--- config.mk ---
export PLATFORM = asap7
export DESIGN_NAME = mist1032sa_async_fifo_write_ctrl_flat
export DESIGN_NICKNAME = d
export VERILOG_FILES = /design/src/rtl/mist1032sa_async_fifo_pkg.sv /design/src/rtl/mist1032sa_async_fifo_write_ctrl_if.sv /design/src/rtl/mist1032sa_async_fifo_gray_counter.sv /design/src/rtl/mist1032sa_async_fifo_write_ctrl.sv /design/src/flat_wrapper.sv
export SDC_FILE = /design/constraint.sdc
export NUM_CORES = 1
export LEC_CHECK = 0
export ABC_AREA = 1
export BUFFER_PORTS_ARGS = -buffer_cell BUFx2_ASAP7_75t_R
export CORE_ASPECT_RATIO = 0.7
export CORE_UTILIZATION = 50
export CORNER = WC
export DETAILED_ROUTE_END_ITERATION = 7
export PLACE_DENSITY = 0.87
export SETUP_SLACK_MARGIN = 10.0
export SLEW_MARGIN = 20
export SYNTH_ARGS = -nofsm -noshare
export SYNTH_HDL_FRONTEND = slang
export SYNTH_HIERARCHICAL = 1
export SYNTH_MINIMUM_KEEP_SIZE = 0
export SYNTH_SLANG_ARGS = --single-unit
--- constraint.sdc ---
# times in ps, capacitances in fF
create_clock -name iCLOCK -period 805 [get_ports iCLOCK]
set_input_delay 161 -clock iCLOCK [delete_from_list [all_inputs] [get_ports iCLOCK]]
set_output_delay 161 -clock iCLOCK [all_outputs]
set_load 0.5 [all_outputs]
--- src/rtl/mist1032sa_async_fifo_pkg.sv ---
// Shared helpers for the asynchronous FIFO write and read controllers.
//   DEPTH_N_DEF : default address width (FIFO depth = 2^DEPTH_N_DEF)
//   PTR_W       : pointer width for the default depth (one wrap bit on top)
//   bin2gray / gray2bin : pointer code conversions. They work on a 32-bit
//   carrier, so any pointer up to 32 bits wide is zero-extended in and the
//   result is cast back to the pointer width by the caller. Leading zeros
//   map to leading zeros in both directions, so the narrow result is exact.
package mist1032sa_async_fifo_pkg;

  localparam int DEPTH_N_DEF = 4;
  localparam int PTR_W       = DEPTH_N_DEF + 1;
  localparam int GRAY_MAX_W  = 32;

  function automatic logic [GRAY_MAX_W-1:0] bin2gray(input logic [GRAY_MAX_W-1:0] b);
    return b ^ (b >> 1);
  endfunction

  function automatic logic [GRAY_MAX_W-1:0] gray2bin(input logic [GRAY_MAX_W-1:0] g);
    logic [GRAY_MAX_W-1:0] b;
    b[GRAY_MAX_W-1] = g[GRAY_MAX_W-1];
    for (int i = GRAY_MAX_W - 2; i >= 0; i--) begin
      b[i] = b[i+1] ^ g[i];
    end
    return b;
  endfunction

endpackage

--- src/rtl/mist1032sa_async_fifo_write_ctrl_if.sv ---
// Write-side bus of the asynchronous FIFO.
// Handshake: iWR_REQ is a request qualified by the registered oWR_FULL,
// which acts as an inverted ready. A write is accepted in the cycle where
// iWR_REQ=1 and oWR_FULL=0; a request while full is dropped (and flagged as
// overflow), it is not held or retried by the controller.
//   master : producer / environment (drives request, data, synced read ptr)
//   slave  : write controller (drives status, Gray pointer and RAM port)
interface mist1032sa_async_fifo_write_ctrl_if #(
  parameter int D_N     = 32,
  parameter int DEPTH_N = 4
);
  logic               iWR_REQ;
  logic [D_N-1:0]     iWR_DATA;
  logic [DEPTH_N:0]   iRD_GRAY_PTR_SYNC;
  logic               oWR_FULL;
  logic               oWR_ALMOST_FULL;
  logic [DEPTH_N:0]   oWR_COUNT;
  logic               oWR_OVERFLOW;
  logic [DEPTH_N:0]   oWR_GRAY_PTR;
  logic               oMEM_WR_EN;
  logic [DEPTH_N-1:0] oMEM_WR_ADDR;
  logic [D_N-1:0]     oMEM_WR_DATA;

  modport master (
    output iWR_REQ, iWR_DATA, iRD_GRAY_PTR_SYNC,
    input  oWR_FULL, oWR_ALMOST_FULL, oWR_COUNT, oWR_OVERFLOW,
    input  oWR_GRAY_PTR, oMEM_WR_EN, oMEM_WR_ADDR, oMEM_WR_DATA
  );

  modport slave (
    input  iWR_REQ, iWR_DATA, iRD_GRAY_PTR_SYNC,
    output oWR_FULL, oWR_ALMOST_FULL, oWR_COUNT, oWR_OVERFLOW,
    output oWR_GRAY_PTR, oMEM_WR_EN, oMEM_WR_ADDR, oMEM_WR_DATA
  );
endinterface

--- src/rtl/mist1032sa_async_fifo_gray_counter.sv ---
// Binary + Gray pointer pair for one side of the asynchronous FIFO.
//   iCLOCK, iRESET : clock, asynchronous active-high reset
//   iINC           : advance the pointer by one at the next edge
//   oGRAY          : registered Gray pointer, straight from a flop (CDC safe)
//   oADDR          : RAM address = low bits of the registered binary pointer
//   oBIN_NEXT      : binary pointer value after this cycle's increment
//   oGRAY_NEXT     : Gray code of oBIN_NEXT
module mist1032sa_async_fifo_gray_counter
  import mist1032sa_async_fifo_pkg::*;
#(
  parameter int W = 5
) (
  input  logic         iCLOCK,
  input  logic         iRESET,
  input  logic         iINC,
  output logic [W-1:0] oGRAY,
  output logic [W-2:0] oADDR,
  output logic [W-1:0] oBIN_NEXT,
  output logic [W-1:0] oGRAY_NEXT
);

  logic [W-1:0] bin_q;
  logic [W-1:0] gray_q;

  // Wraps modulo 2^W; the top bit distinguishes full from empty.
  assign oBIN_NEXT  = bin_q + W'(iINC);
  assign oGRAY_NEXT = W'(bin2gray(GRAY_MAX_W'(oBIN_NEXT)));

  always_ff @(posedge iCLOCK or posedge iRESET) begin
    if (iRESET) begin
      bin_q  <= '0;
      gray_q <= '0;
    end else begin
      bin_q  <= oBIN_NEXT;
      gray_q <= oGRAY_NEXT;
    end
  end

  assign oGRAY = gray_q;
  assign oADDR = bin_q[W-2:0];

endmodule

--- src/rtl/mist1032sa_async_fifo_write_ctrl.sv ---
// Write-domain controller of the asynchronous FIFO.
//   iCLOCK, iRESET : write clock, asynchronous active-high reset
//   bus (slave)    : write request/data, synchronized read Gray pointer in;
//                    full / almost-full / count / overflow status, registered
//                    Gray write pointer and RAM write port out.
// Full and count are computed against the synchronized read pointer, so they
// lag real reads by the synchronizer latency: conservative, never optimistic.
module mist1032sa_async_fifo_write_ctrl
  import mist1032sa_async_fifo_pkg::*;
#(
  parameter int D_N      = 32,
  parameter int DEPTH_N  = DEPTH_N_DEF,
  parameter int AFULL_TH = 14
) (
  input  logic iCLOCK,
  input  logic iRESET,
  mist1032sa_async_fifo_write_ctrl_if.slave bus
);

  localparam int PW = DEPTH_N + 1;
  // Full when the write pointer equals the read pointer with its two top
  // Gray bits inverted (for DEPTH_N=1 that is both bits).
  localparam logic [PW-1:0] FULL_MASK = PW'(3) << (PW - 2);

  logic          push;
  logic [PW-1:0] gray_q;
  logic [PW-1:0] bin_next;
  logic [PW-1:0] gray_next;
  logic [PW-1:0] rd_bin;
  logic [PW-1:0] count_next;
  logic          full_q;
  logic          afull_q;
  logic [PW-1:0] count_q;
  logic          ovf_q;

  // Reset gating keeps the RAM port quiet while the pointer is being cleared.
  assign push = bus.iWR_REQ & ~full_q & ~iRESET;

  mist1032sa_async_fifo_gray_counter #(.W(PW)) u_wr_ptr (
    .iCLOCK     (iCLOCK),
    .iRESET     (iRESET),
    .iINC       (push),
    .oGRAY      (gray_q),
    .oADDR      (bus.oMEM_WR_ADDR),
    .oBIN_NEXT  (bin_next),
    .oGRAY_NEXT (gray_next)
  );

  assign rd_bin     = PW'(gray2bin(GRAY_MAX_W'(bus.iRD_GRAY_PTR_SYNC)));
  assign count_next = bin_next - rd_bin;

  always_ff @(posedge iCLOCK or posedge iRESET) begin
    if (iRESET) begin
      full_q  <= 1'b0;
      afull_q <= 1'b0;
      count_q <= '0;
      ovf_q   <= 1'b0;
    end else begin
      full_q  <= (gray_next == (bus.iRD_GRAY_PTR_SYNC ^ FULL_MASK));
      afull_q <= (int'(count_next) >= AFULL_TH);
      count_q <= count_next;
      ovf_q   <= ovf_q | (bus.iWR_REQ & full_q);
    end
  end

  assign bus.oWR_FULL        = full_q;
  assign bus.oWR_ALMOST_FULL = afull_q;
  assign bus.oWR_COUNT       = count_q;
  assign bus.oWR_OVERFLOW    = ovf_q;
  assign bus.oWR_GRAY_PTR    = gray_q;
  assign bus.oMEM_WR_EN      = push;
  assign bus.oMEM_WR_DATA    = bus.iWR_DATA;

endmodule
--- src/flat_wrapper.sv ---
// flat-port wrapper written by rule: the top's interface ports become plain ports
module mist1032sa_async_fifo_write_ctrl_flat import mist1032sa_async_fifo_pkg::*;
#(
  parameter int D_N      = 32,
  parameter int DEPTH_N  = DEPTH_N_DEF,
  parameter int AFULL_TH = 14
)
  (iCLOCK, iRESET, bus_iWR_REQ, bus_iWR_DATA, bus_iRD_GRAY_PTR_SYNC, bus_oWR_FULL, bus_oWR_ALMOST_FULL, bus_oWR_COUNT, bus_oWR_OVERFLOW, bus_oWR_GRAY_PTR, bus_oMEM_WR_EN, bus_oMEM_WR_ADDR, bus_oMEM_WR_DATA);
  mist1032sa_async_fifo_write_ctrl_if #(.D_N(D_N), .DEPTH_N(DEPTH_N)) bus_i ();
  input  logic iCLOCK;
  input  logic iRESET;
  input wire logic [$bits(bus_i.iWR_REQ)-1:0] bus_iWR_REQ;
  input wire logic [$bits(bus_i.iWR_DATA)-1:0] bus_iWR_DATA;
  input wire logic [$bits(bus_i.iRD_GRAY_PTR_SYNC)-1:0] bus_iRD_GRAY_PTR_SYNC;
  output wire logic [$bits(bus_i.oWR_FULL)-1:0] bus_oWR_FULL;
  output wire logic [$bits(bus_i.oWR_ALMOST_FULL)-1:0] bus_oWR_ALMOST_FULL;
  output wire logic [$bits(bus_i.oWR_COUNT)-1:0] bus_oWR_COUNT;
  output wire logic [$bits(bus_i.oWR_OVERFLOW)-1:0] bus_oWR_OVERFLOW;
  output wire logic [$bits(bus_i.oWR_GRAY_PTR)-1:0] bus_oWR_GRAY_PTR;
  output wire logic [$bits(bus_i.oMEM_WR_EN)-1:0] bus_oMEM_WR_EN;
  output wire logic [$bits(bus_i.oMEM_WR_ADDR)-1:0] bus_oMEM_WR_ADDR;
  output wire logic [$bits(bus_i.oMEM_WR_DATA)-1:0] bus_oMEM_WR_DATA;
  assign bus_i.iWR_REQ = bus_iWR_REQ;
  assign bus_i.iWR_DATA = bus_iWR_DATA;
  assign bus_i.iRD_GRAY_PTR_SYNC = bus_iRD_GRAY_PTR_SYNC;
  assign bus_oWR_FULL = bus_i.oWR_FULL;
  assign bus_oWR_ALMOST_FULL = bus_i.oWR_ALMOST_FULL;
  assign bus_oWR_COUNT = bus_i.oWR_COUNT;
  assign bus_oWR_OVERFLOW = bus_i.oWR_OVERFLOW;
  assign bus_oWR_GRAY_PTR = bus_i.oWR_GRAY_PTR;
  assign bus_oMEM_WR_EN = bus_i.oMEM_WR_EN;
  assign bus_oMEM_WR_ADDR = bus_i.oMEM_WR_ADDR;
  assign bus_oMEM_WR_DATA = bus_i.oMEM_WR_DATA;
  mist1032sa_async_fifo_write_ctrl #(.D_N(D_N), .DEPTH_N(DEPTH_N), .AFULL_TH(AFULL_TH)) u_core (.iCLOCK(iCLOCK), .iRESET(iRESET), .bus(bus_i));
endmodule
==> qor.yml, run 1 <==
status: "finished, final reports clean"
start_util_pct: 52.48
path_buf_inv: 5
fp.dieArea_um2: 71.02
yosysWarnings: 34
crit_fanout: 9
postCtsSetupRepairBufs: 0
relSlewSlack_pct: 59.81
grt-ovfl-total: 0
combPwrFrac_pct: 59.1
synth_commonest_cells: "33 x BUFx2, 32 x INVx1, 17 x DFFASRHQNx1"
tns_ps: 0
async_flop_share_pct: 100.0
cp.required_ps: 843
synth_seq_cells: 17
syn_area_um2: 20.50
cts_resized: 0
finalSetupViolations: 0
cts_made_buffers: 3
leakagePower_nw: 177.8
die_w_um: 9.653
diodes: 0
synth_cells: 170
ir_drop_v: 0.001667
first_global_vias: 1178
clock_skew_ps: 6.095
drt-total-wl_um: 291
hold_viol_final: 0
max_freq_mhz: 1633
area_growth_pct: 5.692
antenna_left: 0
drive_gt1_share_pct: 32.58
insertion_delay_ps: 65
grt_max_degree: 11
critPathKind: "input pin to flop"
worst_path_largest_cell_delay_ps: 89
final_max_slew_viol_count: 0
maxCapViolCount: 0
synth_area_leaders: "DFFASRHQNx1 31%, BUFx2 12%, OAI21x1 8.0%, XOR2x2 7.0%, INVx1 6.8%"
startpoint_type: "input pin"
fin_crit_sh_pct: 76.08
power_switching_share_pct: 39.87
grt_usage_pct: 5.710
rsz0062_at_grt: "no"
clk_path_buf_depth: 2
powerDensity_nw_per_um2: 6298
dp_slack_ps: 118.9
synth_top_area_cell: "DFFASRHQNx1"
p_int_mw: 0.08186
die_h_um: 7.357
synthFlopType: "DFFASRHQNx1"
cp.arrival_ps: 650
ios: 90
vias: 1205
drt_iter0_drc: 6
yosysMostFrequentCell: "BUFx2"
switchingPower_mw: 0.05440
cts_root_buf: "BUFx2"
cts_hold_buf: 0
cts.sinks: 17
core_um2: 39.06
clk_pin_slew_ps: 46
end_kind: "flop"
dp_hpwl_um: 255.3
clkPwrFrac_pct: 9.5
placementRows: 19
portBuffers: 25
min_period_ps: 612.4
synth.distinct_cells: 28
drc: 0
dr.pass1.iters: 3
synth_top_area_share_pct: 31.44
wl_per_cell_um: 1.347
tightest_slew_ps: 128.6
avgSynthCellArea_um2: 0.1206
cp_top_family: "buffers and inverters"
setup_ws_ps: 192.6
grt_pass1_wl_um: 502
cts_tree: "built"
htree_num_levels: 1
fillers: 189
cp_cell_sequence: "BUFx2 -> INVx1 -> AND3x1 -> XOR2x2 -> INVx3 -> INVx1 -> OAI21x1 -> FAx1 -> OA211x2 -> NOR2x1 -> XOR2x2 -> INVx1"
min_path_type: "flop to flop"
ys_seq_area_share_pct: 31.44
nets: 220
routed_via_density: 5.579
timing.critical_path.mode_cell: "INVx1"
crit_slowest_cell: "AND3x1"
seqPwrFrac_pct: 31.4
globalplace.congestion: 0.5111
per-layer routing:
layer | track usage [%] | routed length (um) | vias to the layer above
M1 | - | - | 466
M2 | 11.89 | 112 | 612
M3 | 10.98 | 126 | 51
M4 | 1.608 | 27 | 56
M5 | 2.960 | 21 | 20
M6 | 1.105 | 3 | 0
M7 | 0 | 0 | -
placed cells by master, fill, tap and decap left out, types with 3 or more instances in the layout:
| master | instances |
|---|---|
| TIEHIx1 | 17 |
| NAND3x1 | 4 |
| INVx1 | 32 |
| NOR2x1 | 11 |
| OAI21x1 | 14 |
| AND2x2 | 3 |
| NAND2x1 | 8 |
| DFFASRHQNx1 | 17 |
| BUFx2 | 28 |
| AOI21x1 | 9 |
| XOR2x2 | 9 |
| NAND2x2 | 4 |
| INVx2 | 4 |
cell type report:
type | instances | area (um^2) | share of cell area, %
tap | 38 | 1.108 | 5.114
tie | 17 | 0.7436 | 3.432
clock buffer | 4 | 0.4228 | 1.952
multi-input combinational | 77 | 9.331 | 43.07
inverter | 38 | 1.793 | 8.277
sequential | 17 | 6.444 | 29.74
timing repair buffer | 25 | 1.823 | 8.412
final timing paths:
path	start	to	slack (ps)	cells past startpoint
worst min-delay path	u_core/bus.oWR_OVERFLOW	u_core/bus.oWR_OVERFLOW	98	2
worst max-delay path	iRESET	u_core/bus.oWR_COUNT[4]	193	12
worst min register to register	u_core/bus.oWR_OVERFLOW	u_core/bus.oWR_OVERFLOW	98	2
max in group asynchronous	iRESET	u_core/u_wr_ptr/oGRAY[0]	652	2
worst max register to register	u_core/bus.oWR_FULL	u_core/bus.oWR_COUNT[4]	295	10
min in group asynchronous	iRESET	u_core/bus.oWR_ALMOST_FULL	113	2
sequential cells by signal, indices dropped and copies added (netlist names):
signal                      count
u_core/bus.oWR_OVERFLOW         1
u_core/bus.oWR_FULL             1
u_core/u_wr_ptr/oGRAY           4
u_core/u_wr_ptr/bin_q           5
u_core/bus.oWR_COUNT            5
u_core/bus.oWR_ALMOST_FULL      1
power groups by stage:
stage / Combinational [mW] / Sequential [mW] / Clock (mW)
after floorplan: 0.0698 / 0.0416 / 0
after global placement: 0.0804 / 0.0436 / 0
after detailed placement: 0.0812 / 0.0437 / 0
after CTS: 0.0816 / 0.0430 / 0.0131
after global routing: 0.0855 / 0.0434 / 0.0138
final: 0.0807 / 0.0429 / 0.0129
stage by stage:
step	util, %	instance area, um^2	std cells	total power, mW	hold slack (ps)
floorplan	-	21.16	185	0.1114	96.92
global placement	54.39	21.24	212	0.1239	98.95
detailed placement	54.39	21.24	212	0.1249	98.48
CTS	55.47	21.67	216	0.1377	97.49
global route	55.47	21.67	216	0.1427	102.1
finish	55.47	21.67	216	0.1364	97.91
worst reg2reg max path, stage by stage (launching register included):
cell	delay, ps
DFFASRHQNx1	101
AND3x1	56
XOR2x2	71
INVx3	21
INVx1	24
OAI21x1	33
FAx1	50
OA211x2	56
NOR2x1	17
XOR2x2	46
INVx1	15
cells by family after synthesis:
family / Yosys count / share of synthesized area, %
compound gates: 28 / 16.00
fa+ha+maj: 1 / 0.9957
other cells: 2 / 0.4267
buf+inv: 74 / 22.62
xor+xnor: 13 / 10.31
simple gates: 35 / 18.21
flops: 17 / 31.44
(Power assumes the default switching activity.)
==> run 2, diff against run 1 <==
Settings changed: CORE_UTILIZATION 50 to 46, PLACE_DENSITY 0.87 to 0.82.
Clock period 805 ps to 635 ps, I/O delays scaled along.
==> run 2 against run 1 <==
- final cell count grew 1.4%
- clock skew shrank 0.060 ps
- register-to-register slack lost 170 ps
- combinational power grew 26%
- non-clock buffer count grew 1
- sequential power grew 26%
- critical path type unchanged
- wire length shrank 4.8%
- sequential cell count is the same
- first-iteration DRC count grew to 4.7 times the previous value
==> qor.yml, run 2 (same netlist as run 1, synthesis figures left out) <==
insertion_delay_ps: 64
cts_resized: 0
nets: 221
crit_end: "u_core/bus.oWR_COUNT[4]"
status: "finished, final reports clean"
cts_hold_buf: 0
tightest_slew_ps: 125.2
cts.sinks: 17
dpl.cell_count: 215
max_freq_mhz: 1917
min_period_ps: 521.5
first_global_vias: 1161
reg2reg_slack_ps: 123
crit_fanout: 6
cts_root_buf: "BUFx2"
reg2regPathDepth: 10
mostFrequentLayoutCells: "32 x INVx1, 29 x BUFx2, 17 x DFFASRHQNx1, 17 x TIEHIx1, 14 x OAI21x1"
cts_tree: "built"
wl_m3_um: 118
vias: 1222
leakagePower_nw: 178.7
htree_num_levels: 1
startpoint_type: "input pin"
start_util_pct: 47.82
tns_ps: 0
path_buf_inv: 3
critPathKind: "input pin to flop"
whs_ps: 80.70
final_max_slew_viol_count: 0
end_kind: "flop"
die_h_um: 7.585
worst_path_largest_cell_delay_ps: 72
crit_slowest_cell: "XOR2x2"
dr.pass1.iters: 2
grt_max_degree: 11
worstSetupStartpoint: "bus_iRD_GRAY_PTR_SYNC[4]"
clock_skew_ps: 6.035
clk_path_buf_depth: 2
area_growth_pct: 6.333
core_um2: 42.87
grt_pass1_wl_um: 482
final_common_cell: "INVx1"
relSlewSlack_pct: 60.87
rsz0062_at_grt: "no"
cp.arrival_ps: 559
grt-ovfl-total: 0
clk_pin_slew_ps: 46
fin_crit_sh_pct: 82.13
drive_gt1_share_pct: 32.96
drt_iter0_drc: 28
cp.required_ps: 672
final_area_um2: 21.80
ir_drop_v: 0.002328
portBuffers: 25
cp_cell_sequence: "BUFx2 -> XOR2x2 -> NAND2x2 -> AOI21x1 -> INVx1 -> AOI21x1 -> OAI21x1 -> FAx1 -> OA211x2 -> NOR2x1 -> XOR2x2 -> INVx1"
postCtsSetupRepairBufs: 0
r2r-start: "u_core/bus.oWR_FULL"
powerDensity_nw_per_um2: 7902
hold_viol_final: 0
die_w_um: 9.978
globalplace.congestion: 0.5074
placementRows: 20
drc: 0
finalSetupViolations: 0
cp_top_family: "compound AO/OA/AOI/OAI gates"
dp_hpwl_um: 248.2
grt_usage_pct: 4.807
fp.dieArea_um2: 75.68
ios: 90
m4_length_um: 34
wl_m2_um: 101
rr_endpoint: "u_core/bus.oWR_COUNT[4]"
wl_per_cell_um: 1.265
post_dp_cell_area_um2: 21.37
antenna_left: 0
diodes: 0
routed_via_density: 5.580
cp_num_cells: 12
drt-total-wl_um: 277
maxCapViolCount: 0
fin_cells: 219
cts_made_buffers: 3
min_path_type: "input pin to async pin"
final_core_util_pct: 50.85
run 2: final cells by class:
type / instances / area (um^2)
tie cells: 17 / 0.7436
fillers: 227 / 21.07
repair buffers: 26 / 1.895
clock buffers: 4 / 0.4228
multi-input cells: 77 / 9.331
inverters: 38 / 1.793
flip-flops and latches: 17 / 6.444
well taps: 40 / 1.166
run 2: worst min path at each step:
stage                                       start                        to  slack (ps)
after global routing                  bus_iWR_REQ   u_core/bus.oWR_OVERFLOW          82
after CTS                                  iRESET  u_core/u_wr_ptr/bin_q[1]          82
after floorplan           u_core/bus.oWR_OVERFLOW   u_core/bus.oWR_OVERFLOW          97
after global placement    u_core/bus.oWR_OVERFLOW   u_core/bus.oWR_OVERFLOW          98
final                                      iRESET  u_core/u_wr_ptr/oGRAY[1]          81
after detailed placement  u_core/bus.oWR_OVERFLOW   u_core/bus.oWR_OVERFLOW          99
run 2: metal layers:
layer  track usage (%)  share of wire (%)
M2               10.55                 36
M3               9.068                 43
M4               1.348                 12
M5               2.218                7.2
M6              0.8251               0.72
M7                   0                  0
run 2: power breakdown:
group	internal, mW	switching (mW)	total (mW)
logic	0.0496	0.0519	0.102
clock network	0.00894	0.00740	0.0164
registers	0.0453	0.00887	0.0542
run 2: worst register-to-register path, stage by stage, from the launching register on:
cell and delay, ps:
DFFASRHQNx1 103, AND3x1 56, XOR2x2 71, INVx3 22, INVx1 25, OAI21x1 32, FAx1 49, OA211x2 56
NOR2x1 17, XOR2x2 47, INVx1 15
run 2: per-stage QoR:
step | power (mW) | worst slack (ps)
2_1_floorplan | 0.1412 | 45.77
6_report | 0.1722 | 113.5
3_5_place_dp | 0.1580 | 37.90
3_3_place_gp | 0.1571 | 44.43
4_1_cts | 0.1739 | 111.4
5_1_grt | 0.1807 | 101.0
==> run 3, diff against run 2 <==
Clock period 635 ps to 495 ps, I/O delays scaled along.
==> run 3 against run 2 <==
- non-clock buffer count rose by 31
- clock skew decreased by 1.0 ps
- worst setup slack got worse by 81 ps
- cell area grew 11%
- worst hold slack lost 18 ps
- critical path type is now flop to flop
- first-iteration DRC count fell by 71%
- final cell count is 14% higher
==> qor.yml, run 3 (same netlist as run 1, synthesis figures left out) <==
fillers: 224
portBuffers: 25
fp.dieArea_um2: 75.68
grt_max_degree: 10
relSlewSlack_pct: 64.11
cp_cell_sequence: "AND3x4 -> XOR2x2 -> INVx3 -> INVx2 -> OAI21x1 -> FAx1 -> OA211x2 -> NOR2x1 -> XOR2x2 -> INVx1"
final_area_um2: 24.23
clkPwrFrac_pct: 6.7
dpl.cell_count: 244
status: "finished, final reports clean"
dp_hpwl_um: 268.8
cts_hold_buf: 0
finalSetupViolations: 0
clk_pin_slew_ps: 43
cts_made_buffers: 3
hold_viol_final: 0
min_period_ps: 462.4
cts_root_buf: "BUFx2"
timing.critical_path.mode_cell: "XOR2x2"
cts_tree: "built"
reg2reg_slack_ps: 33
clk_path_buf_depth: 2
tns_ps: 0
power_switching_share_pct: 39.57
multi_input_area_um2: 9.506
wl_per_cell_um: 1.200
cts.sinks: 17
clock_skew_ps: 4.995
globalplace.congestion: 0.5038
diodes: 0
rsz0062_at_grt: "no"
crit_slowest_cell: "DFFASRHQNx1"
startpoint_type: "flop"
dr.pass1.iters: 2
end_kind: "flop"
core_um2: 42.87
leakagePower_nw: 215.5
die_h_um: 7.585
first_global_vias: 1273
p_int_mw: 0.1419
cp.required_ps: 537
max_freq_mhz: 2163
grt_usage_pct: 5.399
min_path_type: "input pin to flop"
htree_num_levels: 1
final_max_slew_viol_count: 0
fin_cells: 250
placementRows: 20
nets: 252
seqPwrFrac_pct: 28.3
grt-ovfl-total: 0
critPathKind: "flop to flop"
grt_pass1_wl_um: 530
area_growth_pct: 18.21
start_util_pct: 47.82
post_dp_cell_area_um2: 23.65
mostFrequentLayoutCells: "58 x BUFx2, 30 x INVx1, 17 x DFFASRHQNx1, 17 x TIEHIx1, 14 x OAI21x1"
crit_fanout: 3
drt_iter0_drc: 8
maxCapViolCount: 0
setup_ws_ps: 32.61
final_common_cell: "BUFx2"
worst_path_largest_cell_delay_ps: 105
insertion_delay_ps: 64
switchingPower_mw: 0.09307
ir_drop_v: 0.002990
combPwrFrac_pct: 65.0
antenna_left: 0
die_w_um: 9.978
cp.arrival_ps: 505
drive_gt1_share_pct: 44.76
regArea_um2: 6.444
vias: 1357
drc: 0
tightest_slew_ps: 114.9
whs_ps: 62.41
drt-total-wl_um: 300
routed_via_density: 5.428
fin_crit_sh_pct: 93.41
ios: 90
dp_slack_ps: -18.08
powerDensity_nw_per_um2: 9707
[run 3: cell types whose count changed in the layout (fill, tap and decap cells not counted), sizes merged]
| cell | before | now |
|---|---|---|
| BUF | 30 | 61 |
[run 3: power groups by stage]
| stage | Clock, mW | Combinational, mW | Sequential, mW |
|---|---|---|---|
| floorplan | 0 | 0.114 | 0.0677 |
| global placement | 0 | 0.146 | 0.0690 |
| detailed placement | 0 | 0.148 | 0.0693 |
| CTS | 0.0162 | 0.149 | 0.0681 |
| global route | 0.0171 | 0.162 | 0.0674 |
| finish | 0.0157 | 0.153 | 0.0666 |
[run 3: final timing paths]
kind,startpoint,end,cells past startpoint
max in group asynchronous,iRESET,u_core/u_wr_ptr/bin_q[0],3
worst max register to register,u_core/bus.oWR_FULL,u_core/bus.oWR_COUNT[4],10
min in group asynchronous,iRESET,u_core/bus.oWR_OVERFLOW,3
worst min register to register,u_core/bus.oWR_OVERFLOW,u_core/bus.oWR_OVERFLOW,2
worst max-delay path,u_core/bus.oWR_FULL,u_core/bus.oWR_COUNT[4],10
worst min-delay path,bus_iWR_REQ,u_core/bus.oWR_OVERFLOW,2
[run 3: through the flow]
step | power, mW | util (%)
floorplan | 0.1817 | -
global placement | 0.2154 | 55.17
detailed placement | 0.2176 | 55.17
CTS | 0.2330 | 55.85
global route | 0.2466 | 56.53
finish | 0.2352 | 56.53
[run 3: layout make-up]
cell class	count	share of cell area, %
multi-input combinational	77	39.23
timing repair buffer	57	17.57
tie	17	3.069
inverter	38	7.521
sequential	17	26.59
tap	40	4.813
clock buffer	4	1.203
[run 3: repair_timing]
action,in CTS,in global routing
setup buffers,0,2
hold endpoints to repair,0,0
endpoints found under the setup margin,0,2
resized for setup,0,2
[run 3: routing by layer]
metal	vias up	GRT usage, %	wire [um]
M1	531	-	-
M6	0	0.9076	1
M2	692	11.95	121
M4	51	1.563	28
M3	65	10.20	129
M5	18	2.332	18
M7	-	0	0
[run 3: critical path, delay by kind of cell (launching register included)]
family,cells,cell delay (ps)
flops,1,105
xor+xnor,2,103
compound gates,2,76
simple gates,2,66
fa+ha+maj,1,45
buf+inv,3,43
